File: src/rtl/expr_eval.sv
// Streaming evaluator for digit/'+'/'*' expressions terminated by '='.
// '*' binds tighter than '+'; all arithmetic wraps modulo 2^W.
module expr_eval #(
    parameter int unsigned W = 16
) (
    input  logic         clk,
    input  logic         clr,
    input  logic         in_valid,
    input  logic [7:0]   in,
    output logic         ok,
    output logic [W-1:0] value,
    output logic         done,
    output logic         done_ok,
    output logic [W-1:0] result
);

    typedef enum logic [1:0] {
        ST_START   = 2'd0,
        ST_EXP_OPR = 2'd1,
        ST_EXP_DIG = 2'd2,
        ST_ERR     = 2'd3
    } state_e;

    localparam logic [7:0] CH_ZERO = 8'h30;
    localparam logic [7:0] CH_NINE = 8'h39;
    localparam logic [7:0] CH_ADD  = 8'h2B;
    localparam logic [7:0] CH_MUL  = 8'h2A;
    localparam logic [7:0] CH_EQ   = 8'h3D;

    state_e         state_q, state_d;
    logic [W-1:0]   sum_q, sum_d;
    logic [W-1:0]   term_q, term_d;
    logic           mul_q, mul_d;      // pending operator: 1 = '*', 0 = '+'
    logic           ok_q, ok_d;
    logic [W-1:0]   value_q, value_d;
    logic           done_q, done_d;
    logic           done_ok_q, done_ok_d;
    logic [W-1:0]   result_q, result_d;

    logic           is_digit;
    logic           is_op;
    logic           is_eq;
    logic [W-1:0]   dig;

    // Character classification; ASCII digits carry their value in the low nibble.
    always_comb begin
        is_digit = (in >= CH_ZERO) && (in <= CH_NINE);
        is_op    = (in == CH_ADD) || (in == CH_MUL);
        is_eq    = (in == CH_EQ);
        dig      = W'(in[3:0]);
    end

    // Next-state, evaluation and output computation.
    always_comb begin
        state_d   = state_q;
        sum_d     = sum_q;
        term_d    = term_q;
        mul_d     = mul_q;
        ok_d      = ok_q;
        value_d   = value_q;
        done_d    = 1'b0;
        done_ok_d = done_ok_q;
        result_d  = result_q;

        if (in_valid) begin
            if (is_eq) begin
                state_d   = ST_START;
                done_d    = 1'b1;
                done_ok_d = (state_q == ST_EXP_OPR);
                if (state_q == ST_EXP_OPR) begin
                    result_d = value_q;
                end
                sum_d   = '0;
                term_d  = '0;
                mul_d   = 1'b0;
                value_d = '0;
            end else begin
                case (state_q)
                    ST_START: begin
                        if (is_digit) begin
                            state_d = ST_EXP_OPR;
                            sum_d   = '0;
                            term_d  = dig;
                            value_d = dig;
                        end else begin
                            state_d = ST_ERR;
                        end
                    end
                    ST_EXP_OPR: begin
                        if (is_op) begin
                            state_d = ST_EXP_DIG;
                            mul_d   = (in == CH_MUL);
                        end else begin
                            state_d = ST_ERR;
                        end
                    end
                    ST_EXP_DIG: begin
                        if (is_digit) begin
                            state_d = ST_EXP_OPR;
                            if (mul_q) begin
                                term_d = term_q * dig;
                            end else begin
                                sum_d  = sum_q + term_q;
                                term_d = dig;
                            end
                            value_d = sum_d + term_d;
                        end else begin
                            state_d = ST_ERR;
                        end
                    end
                    ST_ERR:  state_d = ST_ERR;
                    default: state_d = ST_ERR;
                endcase
            end
            ok_d = (state_d == ST_EXP_OPR);
        end
    end

    always_ff @(posedge clk or posedge clr) begin
        if (clr) begin
            state_q   <= ST_START;
            sum_q     <= '0;
            term_q    <= '0;
            mul_q     <= 1'b0;
            ok_q      <= 1'b0;
            value_q   <= '0;
            done_q    <= 1'b0;
            done_ok_q <= 1'b0;
            result_q  <= '0;
        end else begin
            state_q   <= state_d;
            sum_q     <= sum_d;
            term_q    <= term_d;
            mul_q     <= mul_d;
            ok_q      <= ok_d;
            value_q   <= value_d;
            done_q    <= done_d;
            done_ok_q <= done_ok_d;
            result_q  <= result_d;
        end
    end

    assign ok      = ok_q;
    assign value   = value_q;
    assign done    = done_q;
    assign done_ok = done_ok_q;
    assign result  = result_q;

endmodule
File: config.mk
export PLATFORM = ihp-sg13g2
export DESIGN_NAME = expr_eval
export DESIGN_NICKNAME = d
export VERILOG_FILES = /design/src/rtl/expr_eval.sv
export SDC_FILE = /design/constraint.sdc
export NUM_CORES = 1
export LEC_CHECK = 0
export BUFFER_PORTS_ARGS = -buffer_cell sg13g2_buf_1
export CAP_MARGIN = 10
export CORE_ASPECT_RATIO = 0.5
export CORE_MARGIN = 24
export CORE_UTILIZATION = 35
export CTS_CLUSTER_DIAMETER = 60
export DETAILED_ROUTE_END_ITERATION = 12
export HOLD_SLACK_MARGIN = 0.08
export PLACE_DENSITY = 0.59
export SLEW_MARGIN = 20
export SYNTH_ARGS = -nofsm -noshare
export SYNTH_HDL_FRONTEND = slang
export SYNTH_SLANG_ARGS = --single-unit
export TNS_END_PERCENT = 50
File: constraint.sdc
create_clock -name clk -period 4.1 [get_ports clk]
set_clock_uncertainty 0.2 [all_clocks]
set_input_delay 0.205 -clock clk [delete_from_list [all_inputs] [get_ports clk]]
set_output_delay 0.205 -clock clk [all_outputs]
set_load 0.01 [all_outputs]
==> impl_summary.md <==
Pwr
The maximum vdd ir drop is 4.32 mV. The internal power of the cells totals ~0.0016 W. The leakage power total is 1280 nW. The power density relative to cell area is about 160 nW/um2. Net switching is between 20% and 30% of the power.

The proportion of power drawn by flip-flops and latches is 46.9%. Per report_power, the clock group accounts for about two fifths of the total. The net switching power is ~0.00043 W. In this run, the combinational gates consume about an eighth of the power.

Worst setup path
The largest fanout on the critical path is 8. For this design, the slowest cell found on the critical path is a221oi_1. The worst endpoint data arrival time is roughly 3700 ps.

Together, buffers and inverters on the worst path number 5. The kind of cell with the highest combined delay on the critical path is compound AO/OA/AOI/OAI gates. The minimum setup slack among reg-to-reg paths is 420 ps.

The most numerous cell type found on the critical path is a221oi_1. The endpoint class of the critical path is a flop. The largest single stage delay on the critical path is roughly 400 ps. The required time of the critical path is 4060 ps. Traced cell by cell, the critical path runs through buf_1 > buf_2 > buf_2 > buf_1 > nand2_1 > xnor2_1 > xnor2_1 > xor2_1 > a21oi_1 > a221oi_1 > o21ai_1 > xor2_1 > a221oi_1 > a221oi_1 > buf_2 > nor3_1 > nor3_2 > o21ai_1 > a22oi_1 > a221oi_1 > nand4_1 > nand3_1. The worst setup path is launched from an input pin.

The worst setup path is of the input pin to flop kind.

STA
The number of hold violations in the final report is 0. Dividing the final minimum period by the clock period gives 90.5%. The worst-case headroom to the max-slew limit is 82.3%.

The highest attainable clock frequency is 0.270 GHz. The final count of pins violating max slew is 0. The time the final worst path needs with I/O delays and setup is 3710 ps. The setup violation total in the final timing report is 0.

At the pin with the least slew margin, the transition time is 445 ps. Setup repair after global routing left no endpoint under its margin. The max-fanout violation count is 1.

Detailed routing
The first detailed-routing pass ran for 4 iterations. After detailed routing, the number of vias per cell comes to 6.25. The final routed wire length divided by cell count is between 20 and 25 um. For this run, design rule violations remaining after detail routing come to 0. The number of nets with antenna violations after routing is 0.

The final routed wirelength across all metal layers is 24.5 mm. The total via count in the routed design is 6256. For this block, the initial DRC count from the detailed router was 329.

Layout
From synthesis to final layout, the design area changed by 8.94%. Measured on the finished design, the core utilization comes to 40.0%. The area taken by multi-input logic gates is 7560 um2. The count of fill cells added during filler insertion is around 2100.

At the end of the flow, the number of nets in the layout was 1004. The number of antenna diodes in the final layout is 0. The most common library cell in the layout ignoring fill and taps is nand2_1. After routing the design area is 13000 um2. The sequential cell area in the final layout is 3430 um2. Cells with a size suffix above 1 make up 3.30% of the layout.

The top cell types in the final layout, fill and taps aside, are nand2_1, buf_1, o21ai_1, xnor2_1.

Yosys
For this run, the number of Yosys warnings is 1. Sorting the synthesized cells by area gives the leading types as dfrbpq_1, xnor2_1, nand2_1. The post-synthesis instance area is 12000 um2.

The mean cell area of the mapped netlist is 13.0 um2. The number of nets in the synthesized netlist is approximately 940. In this run, synthesis produced a sequential element count of 70. The area share of the leading cell type in the synthesized netlist is 28.6%. The biggest area contributor in the post-synthesis netlist is dfrbpq_1. Synthesis produced a netlist whose cell count is 924. Sequential cells were found to cover 28.6% of the synthesized design area. The most used flip-flop cell after synthesis is dfrbpq_1. The distinct cell type count after synthesis is 35.

Clocking
The count of clock tree sinks is 70. The TritonCTS clock tree is done. The clock slew at the register clock pins of the worst setup and hold paths is about 30 ps.

The clock latency at the later pin of the worst-skew pair is 300 ps. The quantity of gates resized following cts is 0. The root buffer cell chosen for the clock tree is buf_8. The longest clock path from root to sink contains 2 buffers. Clock tree synthesis inserted a total of 17 buffers. The H-tree was split into 4 levels.

Floorplanning
The floorplan step defined a die boundary enclosing 55400 um2. The I/O pin count is 46. From bottom edge to top edge, the die measures 179 um. The area of the core region is 32600 um2. From left edge to right edge, the die measures 310 um.

Row generation in the floorplan step produced 33 rows. The design received a total of 0 well taps at floorplan. The initial utilization of the core area, before any placement, comes to a little under two fifths.

Status
The checks that failed: fanout limit. The run finished, with violations left.

Global route
The first global-routing pass estimated 39.8 mm of wire. The via count of the first global-routing pass is 6336. The total congestion overflow after global routing is 0. The number of antenna violations at the first check in global routing came to 0. In the global route stage, overall resource usage came out at 5.88%. The largest net degree at the start of global routing is 17.

Placed design
The final HPWL from detailed placement is 19.8 mm. The standard cell area after detailed placement is 12100 um2. The number of I/O port buffers is 45. At the end of routability-driven placement, the weighted congestion stood at 0.485.

Job
Max-cap violations in this run came to 0.

Min path
The type of the worst min-delay path is flop to flop.
worst register-to-register path: cells and delay by family (launching register included):
| family | cells | stage delay (ps) |
|---|---|---|
| AOI/OAI and AO/OA | 9 | 1680 |
| DFF | 1 | 250 |
| and+or+nand+nor | 5 | 580 |
| xor gates and xnor gates | 3 | 560 |
| buffers and inverters | 2 | 290 |
worst paths after layout:
path	startpoint	end	cells past startpoint
worst max register to register	term_q[4]	value[15]	19
worst min-delay path	value[6]	value[6]	2
min in group asynchronous	clr	term_q[14]	3
max in group asynchronous	clr	value[1]	7
worst max-delay path	in[1]	value[15]	22
worst min register to register	value[6]	value[6]	2
area by class of cell:
cell class                      count  share of cell area [%]
Inverter                           44                    1.84
Sequential cell                    70                    26.3
Clock inverter                     10                   0.417
Multi-Input combinational cell    730                    57.9
Clock buffer                       17                    5.74
Timing Repair Buffer              130                    7.79
Yosys cell counts, drive strengths merged, types with 16 or more instances:
cell      n
a22oi    27
o21ai    97
nand2b   20
nor2b    16
nor3     22
xnor2    79
buf      80
nor2     70
a21oi    53
dfrbpq   70
nand2   128
mux2     25
xor2     34
a221oi   20
inv      44
and2     30
or2      21
a21o     27
per-stage QoR:
stage	hold slack, ps	setup TNS [ps]	total power, W	std cells	setup slack, ps
2_1_floorplan	78.8	0	0.00117	924	971
3_3_place_gp	83.6	0	0.00122	960	173
3_5_place_dp	87.5	-45.8	0.00123	960	-45.8
4_1_cts	95.5	0	0.00208	992	163
5_1_grt	112	0	0.00215	1001	23.0
6_report	92.7	0	0.00207	1001	389
cell families (layout without fill, tap and decap cells):
logic type             Yosys count  count (layout)  synth area share [%]
flip-flops                      70              70                  28.6
AO/OA/AOI/OAI                  224             224                  19.2
XOR/XNOR                       113             113                  13.7
multiplexers                    25              25                  3.79
AND/OR/NAND/NOR                368             368                  26.4
buffers and inverters          124             201                  8.26
state kept, by name, summed over array words and instances (netlist names):
register	flops
done_ok	1
done	1
result	16
state_q	2
sum_q	16
term_q	16
mul_q	1
ok	1
value	16
power by group through the flow:
stage / clock network [W] / registers (W) / logic (W)
floorplan: 0 / 0.000968 / 0.000205
detailed placement: 0 / 0.000978 / 0.000249
global placement: 0 / 0.000977 / 0.000247
global route: 0.000893 / 0.000973 / 0.000282
finish: 0.000843 / 0.000970 / 0.000254
CTS: 0.000857 / 0.000970 / 0.000252
repair_timing:
action / 4_1_cts / 5_1_grt
setup buffers: 0 / 9
hold buffers: 5 / 0
endpoints found under the setup margin: 0 / 3
hold endpoints to repair: 8 / 0
metal layers:
metal   up-vias  wire [um]  global-route usage, %
Metal3       86      11900                   10.1
Metal2     2848      12200                   13.8
Metal1     3322          -                      -
Metal4        0        407                      0
Metal5        -          0                      0
No activity file was read; power rests on OpenSTA's default activity.
